## config.mk

```make
export PLATFORM = asap7
export DESIGN_NAME = mem_lsu
export DESIGN_NICKNAME = d
export VERILOG_FILES = /design/src/rtl/mem_lsu.sv
export SDC_FILE = /design/constraint.sdc
export NUM_CORES = 1
export LEC_CHECK = 0
export BUFFER_PORTS_ARGS = -buffer_cell BUFx2_ASAP7_75t_R
export CORE_MARGIN = 1.5
export CORE_UTILIZATION = 64
export CORNER = WC
export CTS_CLUSTER_SIZE = 20
export DETAILED_ROUTE_END_ITERATION = 6
export GPL_ROUTABILITY_DRIVEN = 0
export HOLD_SLACK_MARGIN = 15.0
export PLACE_DENSITY_LB_ADDON = 0.08
export SLEW_MARGIN = 10
export SYNTH_ARGS = -nofsm -noshare
export SYNTH_HDL_FRONTEND = slang
export SYNTH_SLANG_ARGS = --single-unit
```

## constraint.sdc

```tcl
# times in ps, capacitances in fF
create_clock -name clk -period 2590 [get_ports clk]
set_input_delay 259 -clock clk [delete_from_list [all_inputs] [get_ports clk]]
set_output_delay 259 -clock clk [all_outputs]
set_load 10 [all_outputs]
```

## src/rtl/mem_lsu.sv

```systemverilog
// mem_lsu: memory stage. Queues load/store requests from execute in order,
// runs one data-bus access at a time per queue entry, aligns and extends
// load data onto the LOAD register write port, and pulses MEM_flush on a
// misaligned access, illegal funct3 or bus error.
// Ports:
//   clk, rstn (asynchronous reset, active-high)
//   LOAD_vld/STORE_vld/funct3/MEM_address/STORE_fifo_data/LOAD_fifo_rd:
//     request from execute; lsu_ready = queue not full
//   dbus_*: single-outstanding request/grant/response data bus
//   LOAD_reg_wr/rd/data: registered load writeback
//   MEM_flush/MEM_fault_addr: one-cycle fault pulse and faulting address
module mem_lsu #(
    parameter int DEPTH = 4,
    parameter int PTR_W = 2
) (
    input  logic        clk,
    input  logic        rstn,
    input  logic        LOAD_vld,
    input  logic        STORE_vld,
    input  logic [2:0]  funct3,
    input  logic [31:0] MEM_address,
    input  logic [31:0] STORE_fifo_data,
    input  logic [4:0]  LOAD_fifo_rd,
    output logic        lsu_ready,
    output logic        dbus_req,
    output logic        dbus_we,
    output logic [31:0] dbus_addr,
    output logic [31:0] dbus_wdata,
    output logic [3:0]  dbus_wstrb,
    input  logic        dbus_gnt,
    input  logic        dbus_rvalid,
    input  logic [31:0] dbus_rdata,
    input  logic        dbus_err,
    output logic        LOAD_reg_wr,
    output logic [4:0]  LOAD_reg_rd,
    output logic [31:0] LOAD_reg_data,
    output logic        MEM_flush,
    output logic [31:0] MEM_fault_addr
);

    typedef enum logic [1:0] {
        IDLE  = 2'd0,
        REQ   = 2'd1,
        WAIT  = 2'd2,
        FAULT = 2'd3
    } state_e;

    typedef struct packed {
        logic        st;
        logic [2:0]  f3;
        logic [31:0] addr;
        logic [31:0] data;
        logic [4:0]  rd;
    } entry_t;

    state_e           state_q, state_d;
    entry_t           ent_q [DEPTH];
    entry_t           ent_d [DEPTH];
    logic [PTR_W-1:0] wr_ptr_q, wr_ptr_d;
    logic [PTR_W-1:0] rd_ptr_q, rd_ptr_d;
    logic [PTR_W:0]   count_q, count_d;
    logic             ld_wr_q, ld_wr_d;
    logic [4:0]       ld_rd_q, ld_rd_d;
    logic [31:0]      ld_data_q, ld_data_d;

    entry_t      new_ent;
    entry_t      head;
    entry_t      cand;
    logic        cand_vld;
    logic        cand_bad;
    logic        push;
    logic        pop;
    logic [31:0] shifted;
    logic [31:0] ld_ext;

    assign lsu_ready      = (count_q != (PTR_W+1)'(DEPTH));
    assign MEM_flush      = (state_q == FAULT);
    assign LOAD_reg_wr    = ld_wr_q;
    assign LOAD_reg_rd    = ld_rd_q;
    assign LOAD_reg_data  = ld_data_q;

    always_comb begin
        new_ent      = '0;
        new_ent.st   = ~LOAD_vld;
        new_ent.f3   = funct3;
        new_ent.addr = MEM_address;
        new_ent.data = STORE_fifo_data;
        new_ent.rd   = LOAD_fifo_rd;

        push = (LOAD_vld | STORE_vld) & lsu_ready & ~MEM_flush;
        head = ent_q[rd_ptr_q];

        // With an empty queue the incoming request is examined directly so
        // the bus request can go out the cycle after it is enqueued.
        cand     = (count_q == '0) ? new_ent : head;
        cand_vld = (count_q != '0) | push;

        cand_bad = 1'b0;
        case (cand.f3)
            3'b000, 3'b100: cand_bad = 1'b0;
            3'b001, 3'b101: cand_bad = cand.addr[0];
            3'b010:         cand_bad = (cand.addr[1:0] != 2'b00);
            default:        cand_bad = 1'b1;
        endcase

        state_d = state_q;
        case (state_q)
            IDLE:    if (cand_vld) state_d = cand_bad ? FAULT : REQ;
            REQ:     if (dbus_gnt) state_d = WAIT;
            WAIT:    if (dbus_rvalid) state_d = dbus_err ? FAULT : IDLE;
            FAULT:   state_d = IDLE;
            default: state_d = IDLE;
        endcase

        pop = (state_q == WAIT) & dbus_rvalid & ~dbus_err;

        ent_d    = ent_q;
        wr_ptr_d = wr_ptr_q;
        rd_ptr_d = rd_ptr_q;
        count_d  = count_q;
        if (state_q == FAULT) begin
            wr_ptr_d = '0;
            rd_ptr_d = '0;
            count_d  = '0;
        end else begin
            if (push) begin
                ent_d[wr_ptr_q] = new_ent;
                wr_ptr_d        = wr_ptr_q + 1'b1;
            end
            if (pop) rd_ptr_d = rd_ptr_q + 1'b1;
            count_d = count_q + (PTR_W+1)'(push) - (PTR_W+1)'(pop);
        end

        dbus_req   = 1'b0;
        dbus_we    = 1'b0;
        dbus_addr  = '0;
        dbus_wdata = '0;
        dbus_wstrb = '0;
        if (state_q == REQ) begin
            dbus_req  = 1'b1;
            dbus_we   = head.st;
            dbus_addr = {head.addr[31:2], 2'b00};
            if (head.st) begin
                case (head.f3[1:0])
                    2'b00: begin
                        dbus_wstrb = 4'b0001 << head.addr[1:0];
                        dbus_wdata = {4{head.data[7:0]}};
                    end
                    2'b01: begin
                        dbus_wstrb = 4'b0011 << head.addr[1:0];
                        dbus_wdata = {2{head.data[15:0]}};
                    end
                    default: begin
                        dbus_wstrb = 4'b1111;
                        dbus_wdata = head.data;
                    end
                endcase
            end
        end

        MEM_fault_addr = (state_q == FAULT) ? head.addr : '0;

        shifted = dbus_rdata >> {head.addr[1:0], 3'b000};
        case (head.f3)
            3'b000:  ld_ext = {{24{shifted[7]}}, shifted[7:0]};
            3'b001:  ld_ext = {{16{shifted[15]}}, shifted[15:0]};
            3'b100:  ld_ext = {24'h0, shifted[7:0]};
            3'b101:  ld_ext = {16'h0, shifted[15:0]};
            default: ld_ext = shifted;
        endcase

        ld_wr_d   = pop & ~head.st & (head.rd != 5'd0);
        ld_rd_d   = ld_rd_q;
        ld_data_d = ld_data_q;
        if (pop & ~head.st) begin
            ld_rd_d   = head.rd;
            ld_data_d = ld_ext;
        end
    end

    always_ff @(posedge clk or posedge rstn) begin
        if (rstn) begin
            state_q   <= IDLE;
            wr_ptr_q  <= '0;
            rd_ptr_q  <= '0;
            count_q   <= '0;
            ld_wr_q   <= 1'b0;
            ld_rd_q   <= '0;
            ld_data_q <= '0;
            for (int i = 0; i < DEPTH; i++) ent_q[i] <= '0;
        end else begin
            state_q   <= state_d;
            wr_ptr_q  <= wr_ptr_d;
            rd_ptr_q  <= rd_ptr_d;
            count_q   <= count_d;
            ld_wr_q   <= ld_wr_d;
            ld_rd_q   <= ld_rd_d;
            ld_data_q <= ld_data_d;
            for (int i = 0; i < DEPTH; i++) ent_q[i] <= ent_d[i];
        end
    end

endmodule
```

# Yosys cells after proc, flatten, opt, wreduce, memory -nomap -nowiden
# Cells that the tools add are included.
# totals
ff_bits,339
elab_cells,111
output_inout_bits,142
input_bits,111
# op_classes
n_eq_ne,15
mux,30
n_reduce_logical,15
shifts,3
add_sub_neg,4
n_bitwise,14
n_lt_le_gt_ge,3
# ops
operator,n
$bwmux W292,1
$mux W73,3
$bmux W73 S2,1
$demux W73 S2,1
$mux W32,4
$pmux W32 S4,1
$mux W72,1
$pmux W32 S2,1
$shr A32 B5 Y32,1
$mux W2,9
$eq A3 B3 Y1 const B,4
$logic_not A3 Y1,3
$mux W4,2
$pmux W2 S4,1
$pmux W4 S2,1
$and A1 B1 Y1,6
$eq A3 B1 Y1 const B,2
$ge A3 B3 Y1 const B,2
$ne A2 B2 Y1 const B,3
$not A2 Y3,2
$reduce_bool A2 Y1,3
$reduce_bool A5 Y1,1
$add A2 B1 Y2 const B,2
$eq A2 B1 Y1 const B,2
other kinds (19),27

# Logic depth before layout (Yosys ltp)
# Gate-level depths: netlist of run 1.
# logic_depth
ltp_word,11
ltp_mapped,10
depth_no_buf,9

# Least setup slack after synthesis of run 1
# Ideal clock, no wire load.
# synth_path
path_type,reg-to-output
from,register rd_ptr_q[0]
to,output port dbus_wdata[12]
arrival_time_ps,518.0
required_time_ps,2331.0
slack_ps,1813.0
stages_incl_launch_ff,11
path_buffers,5
cell_sequence,DFFASRHQNx1 BUFx12f BUFx12f NAND2x1 OA211x2 AO21x1 AND2x2 BUFx3 BUFx4f OA211x2 BUFx3
# synth_via
elab_chain_cells,8
elab_cells_between_ends,9
classes_between,1 x eq/ne; 6 x mux; 1 x bitwise; 1 x reduce/logical
# synth_rtl
item,line,source
"start, declared",60,"logic [PTR_W-1:0] rd_ptr_q, rd_ptr_d;"
"start signal, assigned",194,rd_ptr_q <= rd_ptr_d;
$not A2 Y3 (implied by the code) *,91,head = ent_q[rd_ptr_q];
$bmux W73 S2 *,91,
$mux W73 (implied by the code) * (2 in a row),91,
$eq A2 B1 Y1 or $logic_not A2 Y1 (tied branches),144,case (head.f3[1:0])
$pmux W32 S2,144,
$mux W32 *,143,if (head.st) begin
$mux W32 *,139,if (state_q == REQ) begin
"end, declared",28,"output logic [31:0] dbus_wdata,"
# Every way passes the cells marked *; elsewhere a longest branch is shown, timed or not. The select of a mux whose other input is x is not followed.

# Final worst setup path of run 1
# layout_path
from,register rd_ptr_q[0]
to,output port dbus_wdata[17]
# The elaborated chain is that of the path after synthesis.

==> flow_metrics.py, run 1 <==
metrics = {
    "outcome": {
        "status": "finished clean",
    },
    "finish": {
        "syn_to_final_growth_pct": 13.74,
        "num_antenna_cells": 0,
        "multi_input_area_um2": 130.9,
        "drive_above_1_share_pct": 40.66,
        "seq_area_um2": 128.5,
        "fill_cells": 2284,
        "nets": 2576,
    },
    "drt": {
        "via_per_inst": 7.508,
        "drtAntennaViolNets": 0,
        "drc": 0,
        "wirelength_um": 6273,
        "wire_per_inst_um": 2.364,
        "drt-initial-drc-count": 509,
        "detail_route.first_pass.iterations": 4,
        "dr_total_vias": 19920,
    },
    "sta": {
        "finClkSkew_ps": 16.80,
        "fin_crit_ps": 1291,
        "min_period_over_period_pct": 49.83,
        "hold_viol": 0,
        "slew_violations": 0,
        "rsz0062_at_grt": "no",
        "fin_setup_tns_ps": 0,
        "fmax_ghz": 0.7749,
        "worst_pin_slew_ps": 286.5,
        "setup_viol": 0,
        "slew_headroom_pct": 10.48,
        "hold_slack_ps": 101.4,
    },
    "global_routing": {
        "overflow": 0,
        "grt.total_usage_pct": 12.94,
        "grt_pass1_vias": 18040,
        "grt_pass1_wl_um": 9874,
        "grt_max_degree": 111,
    },
    "die": {
        "start_util_pct": 64.63,
        "die_y_um": 23.97,
        "ios": 253,
        "fp.dieW_um": 23.97,
        "rows": 77,
        "dieArea_um2": 574.7,
        "core_area_um2": 435.6,
    },
    "clock_network": {
        "cts_buffer_depth": 3,
        "post_cts.repair.setup_buffers": 0,
        "tritoncts": "built",
        "clkTransAtPathRegs_ps": 23,
        "cts_num_sinks": 339,
        "cts_resized": 0,
        "ctsHoldBuffers": 0,
        "cts_root_buffer": "BUFx4",
        "htreeDepth": 2,
        "clk_latency_ps": 154,
        "numCtsBuffers": 43,
    },
    "yosys": {
        "synth_xor_area_share_pct": 0.2848,
        "syn_area_um2": 281.5,
        "async_reset_ff_share_pct": 100.0,
        "yosysMostFrequentCell": "NAND2x1",
        "syn_area_per_cell_um2": 0.1417,
        "synth_top_area_share_pct": 45.65,
        "seq_area_frac_synth_pct": 45.65,
        "ys_ff_latch": 339,
        "synth_cell_type_count": 34,
        "synth_comb_area_leader": "compound AO/OA/AOI/OAI gates",
        "synthTopCellsByCount": "NAND2x1 (408), OA21x2 (342), DFFASRHQNx1 (339), INVx1 (146), OA211x2 (123)",
        "ys_dominant_reg_cell": "DFFASRHQNx1",
        "syn_inst": 1987,
        "synth_area_leaders": "DFFASRHQNx1 (46%), NAND2x1 (13%), OA21x2 (12%)",
        "yosys.area_share.simple_pct": 19.43,
        "synth_top_cell_by_area": "DFFASRHQNx1",
        "synth_compound_area_share_pct": 26.71,
        "yosys.area_share.adder_pct": 0.07251,
        "yosysWarnings": 1,
    },
    "hold_path": {
        "hp-class": "reg -> reg",
        "min_path_cells": 2,
    },
    "run": {
        "cap_violations": 0,
    },
    "placement": {
        "hpwl_um": 4110,
        "portBuffers": 250,
    },
    "power": {
        "ir_worst_vdd_mv": 1.463,
        "p_leak_nw": 3139,
        "power_density_mw_per_mm2": 2806,
    },
    "setup_path": {
        "cp-end-kind": "output pin",
        "slowest_delay_ps": 135,
        "arrival_ps": 1032,
        "path_max_fanout": 91,
        "rr_worst_depth": 11,
        "worstPathCellList": "BUFx6f -> BUFx24 -> BUFx24 -> BUFx5 -> NAND2x1 -> OA211x2 -> AO21x1 -> AND2x2 -> OA211x2 -> BUFx2",
        "cp.required_ps": 2331,
        "start_kind": "register",
        "cp_slowest_cell": "BUFx5",
        "critical_path_class": "reg -> out",
    },
}
-- final timing paths --
path | to | startpoint | slack, ps
hold reg to reg | ent_q[158]$_DFFE_PP0P_ | ent_q[158]$_DFFE_PP0P_ | 101
hold / removal | ent_q[158]$_DFFE_PP0P_ | ent_q[158]$_DFFE_PP0P_ | 101
min in group asynchronous | ent_q[10]$_DFFE_PP0P_ | rstn | 134
setup reg to reg | LOAD_reg_data[17]$_DFFE_PP0P_ | rd_ptr_q[0]$_DFFE_PP0P_ | 1556
setup / recovery | dbus_wdata[17] | rd_ptr_q[0]$_DFFE_PP0P_ | 1299
max in group asynchronous | ent_q[260]$_DFFE_PP0P_ | rstn | 1956
-- logic make-up after synthesis --
| kind of cell | after synthesis |
|---|---|
| adders and majority gates | 1 |
| other | 2 |
| AOI/OAI and AO/OA | 685 |
| buffers and inverters | 332 |
| DFF | 339 |
| and+or+nand+nor | 623 |
| xor gates and xnor gates | 5 |
-- where the power goes --
| group | internal [mW] | switching [mW] | leakage, nW |
|---|---|---|---|
| Clock | 0.0714 | 0.0442 | 236 |
| Sequential | 0.214 | 0.0435 | 913 |
| Combinational | 0.225 | 0.297 | 1990 |
| Total | 0.510 | 0.385 | 3140 |
-- worst max-delay path: cells and delay by family, from the launching register on --
family          cells  cell delay (ps)
compound gates      3              240
buf+inv             5              333
flops               1              108
simple gates        2              134
-- routing by layer --
layer,GRT usage (%),wire (µm)
M6,0,2
M5,3.311,241
M2,31.17,2148
M4,4.302,934
M7,0,0
M3,25.18,2946
-- cell usage in the layout, fill, tap and decap left out, types with 24 or more instances in the layout --
cell type / n
OR3x1: 24
AND2x2: 93
BUFx8: 56
OA211x2: 123
OAI21x1: 55
DFFASRHQNx1: 339
AO21x1: 112
OR2x2: 61
BUFx2: 266
OA21x2: 342
INVx1: 143
NAND2x1: 408
TIEHIx1: 339
-- area by class of cell --
cell class	instances	share of cell area [%]
Inverter	148	2.067
Tie cell	341	4.658
Sequential cell	339	40.13
Multi-Input combinational cell	1314	40.88
Clock inverter	3	0.09107
Timing Repair Buffer	277	6.898
Clock buffer	77	3.870
Tap cell	154	1.402
-- stage by stage --
step / util [%] / worst slack (ps) / instances / power, mW / cell area (µm²)
global placement: 70.25 / 1511 / 2569 / 0.7720 / 306.0
finish: 73.51 / 1299 / 2653 / 0.8986 / 320.2
global route: 73.51 / 1259 / 2653 / 0.9277 / 320.2
CTS: 73.16 / 1326 / 2649 / 0.8934 / 318.7
detailed placement: 70.25 / 1493 / 2569 / 0.7768 / 306.0
floorplan: - / 674.5 / 2326 / 0.7229 / 296.4
-- registers in the layout, indices dropped and copies added, names as in the netlist --
signal,flops
LOAD_reg_data,32
LOAD_reg_rd,5
LOAD_reg_wr,1
count_q,3
ent_q,292
rd_ptr_q,2
state_q,2
wr_ptr_q,2
(Power assumes the default switching activity.)
==> inputs of run 2 (changes only) <==
--- a/config.mk
+++ b/config.mk
@@ -5,9 +5,10 @@
 export SDC_FILE = /design/constraint.sdc
 export NUM_CORES = 1
 export LEC_CHECK = 0
+export ABC_AREA = 1
 export BUFFER_PORTS_ARGS = -buffer_cell BUFx2_ASAP7_75t_R
 export CORE_MARGIN = 1.5
-export CORE_UTILIZATION = 64
+export CORE_UTILIZATION = 59
 export CORNER = WC
 export CTS_CLUSTER_SIZE = 20
 export DETAILED_ROUTE_END_ITERATION = 6
==> constraint.sdc (replaced) <==
# times in ps, capacitances in fF
create_clock -name clk -period 1280 [get_ports clk]
set_input_delay 128 -clock clk [delete_from_list [all_inputs] [get_ports clk]]
set_output_delay 128 -clock clk [all_outputs]
set_load 10 [all_outputs]
==> run 2 against run 1 <==
  * Sequential share of layout area increased by 1.3 points
  * Wire length decreased by 2.1%
  * Non-clock buffer count increased by 5
  * Utilization decreased by 5.8 points
  * Final cell count decreased by 2.3%
  * Area after synthesis decreased by 2.9%
  * Global-route usage decreased by 0.93 points
  * Total power increased by 87%
  * Register-to-register slack got worse by 1300 ps
  * Critical endpoint is now dbus_wdata[19]
  * Largest cell class unchanged
  * Largest power group unchanged
  * Highest routed layer is now M5
==> flow_metrics.py, run 2 <==
metrics = {
    "setup_path": {
        "worstPathCellList": "INVx6 -> BUFx5 -> OAI21x1 -> AND3x1 -> BUFx2 -> INVx1 -> BUFx2 -> AOI21x1 -> BUFx2",
        "slowest_delay_ps": 180,
        "cp_slowest_cell": "DFFASRHQNx1",
        "crit_cells": 9,
        "cp-end-kind": "output pin",
        "start_kind": "register",
        "reg2reg_from": "rd_ptr_q[0]$_DFFE_PP0P_",
        "arrival_ps": 1037,
        "path_max_fanout": 78,
        "crit_buf_inv": 6,
        "rr_worst_depth": 10,
        "critical_path_class": "reg -> out",
        "timing.critical_path.mode_cell": "BUFx2",
        "cp.required_ps": 1152,
        "cp-startpoint": "rd_ptr_q[0]$_DFFE_PP0P_",
        "cpLargestDelayFamily": "buffers and inverters",
    },
    "die": {
        "rows": 79,
        "fp.dieW_um": 24.52,
        "core_area_um2": 458.4,
        "die_y_um": 24.52,
        "dieArea_um2": 601.2,
        "ios": 253,
        "start_util_pct": 59.61,
    },
    "finish": {
        "final_common_cell": "AO21x1",
        "syn_to_final_growth_pct": 13.54,
        "largest_register": "ent_q",
        "largest_register_ff_count": 292,
        "fill_cells": 2530,
        "post-route-cell-area_um2": 310.2,
        "nets": 2539,
        "num_antenna_cells": 0,
        "layout_common_cells": "AO21x1 (427), DFFASRHQNx1 (339), TIEHIx1 (339)",
        "drive_above_1_share_pct": 18.49,
    },
    "clock_network": {
        "htreeDepth": 1,
        "cts_num_sinks": 339,
        "post_cts.repair.setup_buffers": 0,
        "ctsHoldBuffers": 0,
        "cts_resized": 0,
        "cts_buffer_depth": 3,
        "numCtsBuffers": 21,
        "clk_latency_ps": 134,
        "tritoncts": "built",
        "clkTransAtPathRegs_ps": 27,
        "cts_root_buffer": "BUFx8",
    },
    "power": {
        "ir_worst_vdd_mv": 4.127,
        "p_leak_nw": 2858,
        "power_density_mw_per_mm2": 5426,
    },
    "drt": {
        "wirelength_um": 6143,
        "dr_total_vias": 19320,
        "wire_per_inst_um": 2.370,
        "detail_route.first_pass.iterations": 4,
        "via_per_inst": 7.455,
        "drt-initial-drc-count": 436,
        "drtAntennaViolNets": 0,
        "drc": 0,
    },
    "sta": {
        "fmax_ghz": 0.8585,
        "setup_viol": 0,
        "slew_violations": 0,
        "fin_setup_tns_ps": 0,
        "worst_pin_slew_ps": 286.6,
        "finClkSkew_ps": 15.00,
        "setup_slack_ps": 115.2,
        "hold_viol": 0,
        "fin_crit_ps": 1165,
        "rsz0062_at_grt": "no",
        "slew_headroom_pct": 10.43,
        "hold_slack_ps": 32.26,
        "min_period_over_period_pct": 91.00,
    },
    "yosys": {
        "async_reset_ff_share_pct": 100.0,
        "synth_cell_type_count": 33,
        "syn_inst": 1929,
        "ys_ff_latch": 339,
        "yosysWarnings": 1,
        "synthTopCellsByCount": "AO21x1 (427), DFFASRHQNx1 (339), NAND2x1 (261), NOR2x1 (221), OAI21x1 (182)",
        "synth_top_area_share_pct": 47.03,
        "synth_area_leaders": "DFFASRHQNx1 (47%), AO21x1 (14%), NAND2x1 (8.4%)",
        "ys_dominant_reg_cell": "DFFASRHQNx1",
        "synth_top_cell_by_area": "DFFASRHQNx1",
        "syn_area_per_cell_um2": 0.1417,
        "syn_area_um2": 273.2,
        "seq_area_frac_synth_pct": 47.03,
        "yosysMostFrequentCell": "AO21x1",
    },
    "global_routing": {
        "grt_pass1_vias": 17560,
        "overflow": 0,
        "grt.total_usage_pct": 12.00,
        "grt_max_degree": 90,
        "grt_pass1_wl_um": 9647,
    },
    "placement": {
        "hpwl_um": 4170,
        "pre_cts_ws_ps": 276.6,
        "portBuffers": 250,
        "placed_cell_area_um2": 302.6,
    },
    "hold_path": {
        "min_path_cells": 2,
        "hp-class": "in -> reg",
        "min_from": "LOAD_fifo_rd[2]",
    },
    "run": {
        "cap_violations": 0,
    },
    "outcome": {
        "status": "finished clean",
    },
}
run 2: cell types whose count changed after synthesis, moves of 93 or more:
cell	before	now
OA21x2	342	19
AO21x1	112	427
NOR2x1	4	221
NAND2x1	408	261
OAI21x1	55	182
OA211x2	123	0
AOI21x1	7	100
run 2: worst paths after layout:
kind                                                      to  slack, ps
worst max-delay path                          dbus_wdata[19]        115
worst min-delay path                   ent_q[75]$_DFFE_PP0P_         32
worst max register to register  LOAD_reg_data[9]$_DFFE_PP0P_        238
worst min register to register         ent_q[42]$_DFFE_PP0P_         80
max in group asynchronous             ent_q[129]$_DFFE_PP0P_        980
min in group asynchronous             ent_q[236]$_DFFE_PP0P_         35
run 2: layer usage:
layer	wire, µm	up-vias	track usage, %
M3	3017	1401	24.26
M1	-	7003	-
M2	2145	10730	29.11
M6	0	0	0
M7	0	-	0
M4	771	190	3.040
M5	209	0	2.573
run 2: power by group:
group          total (mW)  internal, mW  switching, mW
clock               0.180        0.0958         0.0839
sequential          0.520         0.429         0.0892
combinational       0.984         0.364          0.618
run 2: logic make-up after synthesis:
kind of cell	count (synthesis)	share of synthesized area, %
buf+inv	227	5.507
fa+ha+maj	1	0.07470
simple gates	616	20.02
flops	339	47.03
other cells	2	0.03202
xor+xnor	2	0.1174
compound gates	742	27.22
run 2: layout make-up:
cell class | count | area (µm²) | share of cell area, %
Inverter | 81 | 3.776 | 1.217
Clock inverter | 2 | 0.2479 | 0.07989
Clock buffer | 28 | 7.407 | 2.387
Timing Repair Buffer | 282 | 21.18 | 6.828
Multi-Input combinational cell | 1361 | 129.6 | 41.77
Sequential cell | 339 | 128.5 | 41.42
Tie cell | 341 | 14.92 | 4.808
Tap cell | 158 | 4.607 | 1.485
run 2: per-stage QoR:
step	total power, mW	std cells	util [%]
3_3_place_gp	1.491	2562	66.01
3_5_place_dp	1.503	2562	66.01
5_1_grt	1.742	2592	67.68
6_report	1.683	2592	67.68
2_1_floorplan	1.370	2268	-
4_1_cts	1.683	2592	67.68
==> inputs of run 3 (changes only) <==
==> constraint.sdc (replaced) <==
# times in ps, capacitances in fF
create_clock -name clk -period 1280 [get_ports clk]
set_input_delay 128 -clock clk [delete_from_list [all_inputs] [get_ports clk]]
set_output_delay 128 -clock clk [all_outputs]
set_load 5 [all_outputs]
==> run 3 against run 2 <==
  * Critical path depth grew 1
  * First-iteration DRC count grew 6.2%
  * Critical endpoint is now dbus_wdata[25]
  * Clock-buffer cell count grew 2
  * Global-route usage shrank 0.25 points
  * Worst setup slack gained 49 ps
  * Non-clock buffer count is the same
  * Register-to-register slack gained 80 ps
  * Via count shrank 0.62%
==> flow_metrics.py, run 3 (synthesis gave the netlist of run 2 again) <==
metrics = {
    "setup_path": {
        "rr_worst_depth": 10,
        "start_kind": "register",
        "path_max_fanout": 84,
        "critical_path_class": "reg -> out",
        "cp.required_ps": 1152,
        "cp-end-kind": "output pin",
        "arrival_ps": 988,
    },
    "power": {
        "switching_share_pct": 44.32,
        "p_sw_mw": 0.7069,
        "p_comb_share_pct": 56.4,
        "ir_worst_vdd_mv": 2.919,
        "total_power_mw": 1.595,
        "power_density_mw_per_mm2": 5140,
        "pwr-share-seq_pct": 32.5,
        "power.internal_mw": 0.8854,
        "p_leak_nw": 2853,
        "pwr-share-clk_pct": 11.0,
    },
    "die": {
        "die_y_um": 24.52,
        "fp.dieW_um": 24.52,
        "dieArea_um2": 601.2,
        "ios": 253,
        "core_area_um2": 458.4,
        "start_util_pct": 59.61,
        "rows": 79,
    },
    "placement": {
        "hpwl_um": 4188,
        "portBuffers": 250,
    },
    "sta": {
        "setup_viol": 0,
        "hold_viol": 0,
        "fin_crit_ps": 1116,
        "fin_setup_tns_ps": 0,
        "fmax_ghz": 0.8961,
        "slew_violations": 0,
        "min_period_over_period_pct": 87.18,
        "finClkSkew_ps": 13.04,
        "worst_pin_slew_ps": 277.0,
        "rsz0062_at_grt": "no",
        "slew_headroom_pct": 13.44,
    },
    "clock_network": {
        "cts_buffer_depth": 3,
        "post_cts.repair.setup_buffers": 0,
        "cts_resized": 0,
        "clkTransAtPathRegs_ps": 23,
        "htreeDepth": 1,
        "ctsHoldBuffers": 0,
        "clk_latency_ps": 133,
        "cts_root_buffer": "BUFx8",
        "numCtsBuffers": 21,
        "tritoncts": "built",
        "cts_num_sinks": 339,
    },
    "hold_path": {
        "hp-class": "in -> reg",
        "min_path_cells": 2,
    },
    "finish": {
        "nets": 2539,
        "drive_above_1_share_pct": 18.56,
        "syn_to_final_growth_pct": 13.58,
        "largest_register_ff_count": 292,
        "final_common_cell": "AO21x1",
        "fill_cells": 2445,
        "layout_common_cells": "AO21x1 (427), DFFASRHQNx1 (339), TIEHIx1 (339)",
        "largest_register": "ent_q",
        "num_antenna_cells": 0,
    },
    "global_routing": {
        "grt_max_degree": 90,
        "grt_pass1_vias": 17340,
        "grtUsagem3_pct": 23.24,
        "m2_usage_pct": 28.68,
        "grt_pass1_wl_um": 9498,
        "grt.total_usage_pct": 11.76,
        "grt_busiest_layer": "M2",
        "overflow": 0,
        "use_m4_pct": 3.147,
    },
    "drt": {
        "wirelength_um": 6033,
        "drc": 0,
        "via_per_inst": 7.403,
        "drt-initial-drc-count": 463,
        "detail_route.first_pass.iterations": 4,
        "wire_per_inst_um": 2.326,
        "drtAntennaViolNets": 0,
        "dr_total_vias": 19200,
    },
    "run": {
        "cap_violations": 0,
    },
    "outcome": {
        "status": "finished clean",
    },
}
run 3: cell count changes in the layout (fill, tap and decap cells not counted):
| cell | delta |
|---|---|
| INVx5 | -1 |
| BUFx5 | +2 |
| BUFx6f | -1 |
| BUFx10 | -3 |
| CKINVDCx6p67 | +1 |
| BUFx8 | +1 |
| BUFx2 | +4 |
| BUFx3 | -1 |
run 3: final timing paths:
kind	slack [ps]	endpoint	startpoint
worst min-delay path	34	ent_q[247]$_DFFE_PP0P_	STORE_fifo_data[23]
worst min register to register	80	ent_q[149]$_DFFE_PP0P_	ent_q[149]$_DFFE_PP0P_
worst max-delay path	164	dbus_wdata[25]	rd_ptr_q[0]$_DFFE_PP0P_
min in group asynchronous	43	ent_q[233]$_DFFE_PP0P_	rstn
worst max register to register	318	LOAD_reg_data[11]$_DFFE_PP0P_	rd_ptr_q[0]$_DFFE_PP0P_
max in group asynchronous	853	ent_q[167]$_DFFE_PP0P_	rstn
run 3: power groups by stage:
stage	logic, mW	registers, mW	clock network (mW)
4_1_cts	0.901	0.518	0.177
3_3_place_gp	0.888	0.520	0
6_report	0.900	0.519	0.176
2_1_floorplan	0.776	0.512	0
5_1_grt	0.945	0.526	0.185
3_5_place_dp	0.898	0.522	0
run 3: layout make-up:
class	instances	area (µm²)	area share, %
multi-input cells	1361	129.6	41.76
flip-flops and latches	339	128.5	41.41
repair buffers	282	21.18	6.826
tie cells	341	14.92	4.806
clock buffers	30	7.261	2.340
well taps	158	4.607	1.485
inverters	81	3.776	1.217
clock inverters	2	0.4957	0.1597
run 3: worst max-delay path, stage by stage (launching register included):
cell	delay, ps
DFFASRHQNx1	112
BUFx5	124
BUFx5	137
OA21x2	66
OAI21x1	22
AND3x1	35
BUFx2	67
INVx1	67
BUFx2	96
NOR2x1	40
BUFx2	50
run 3: through the flow:
stage                     cells  cell area, µm²  hold WS, ps  setup slack, ps  utilization (%)
after global routing       2594           310.4        25.65            127.1            67.70
after detailed placement   2562           302.6        81.00            305.7            66.01
final                      2594           310.4        33.90            164.1            67.70
after global placement     2562           302.6        79.96            316.9            66.01
after floorplan            2268           288.1        77.86            337.2                -
after CTS                  2594           310.4        28.84            162.8            67.70
run 3: layer usage:
layer,part of all wire [%],wire length (µm)
M7,0,0
M6,0,0
M5,3.9,238
M4,12,746
M3,48,2901
M2,36,2146
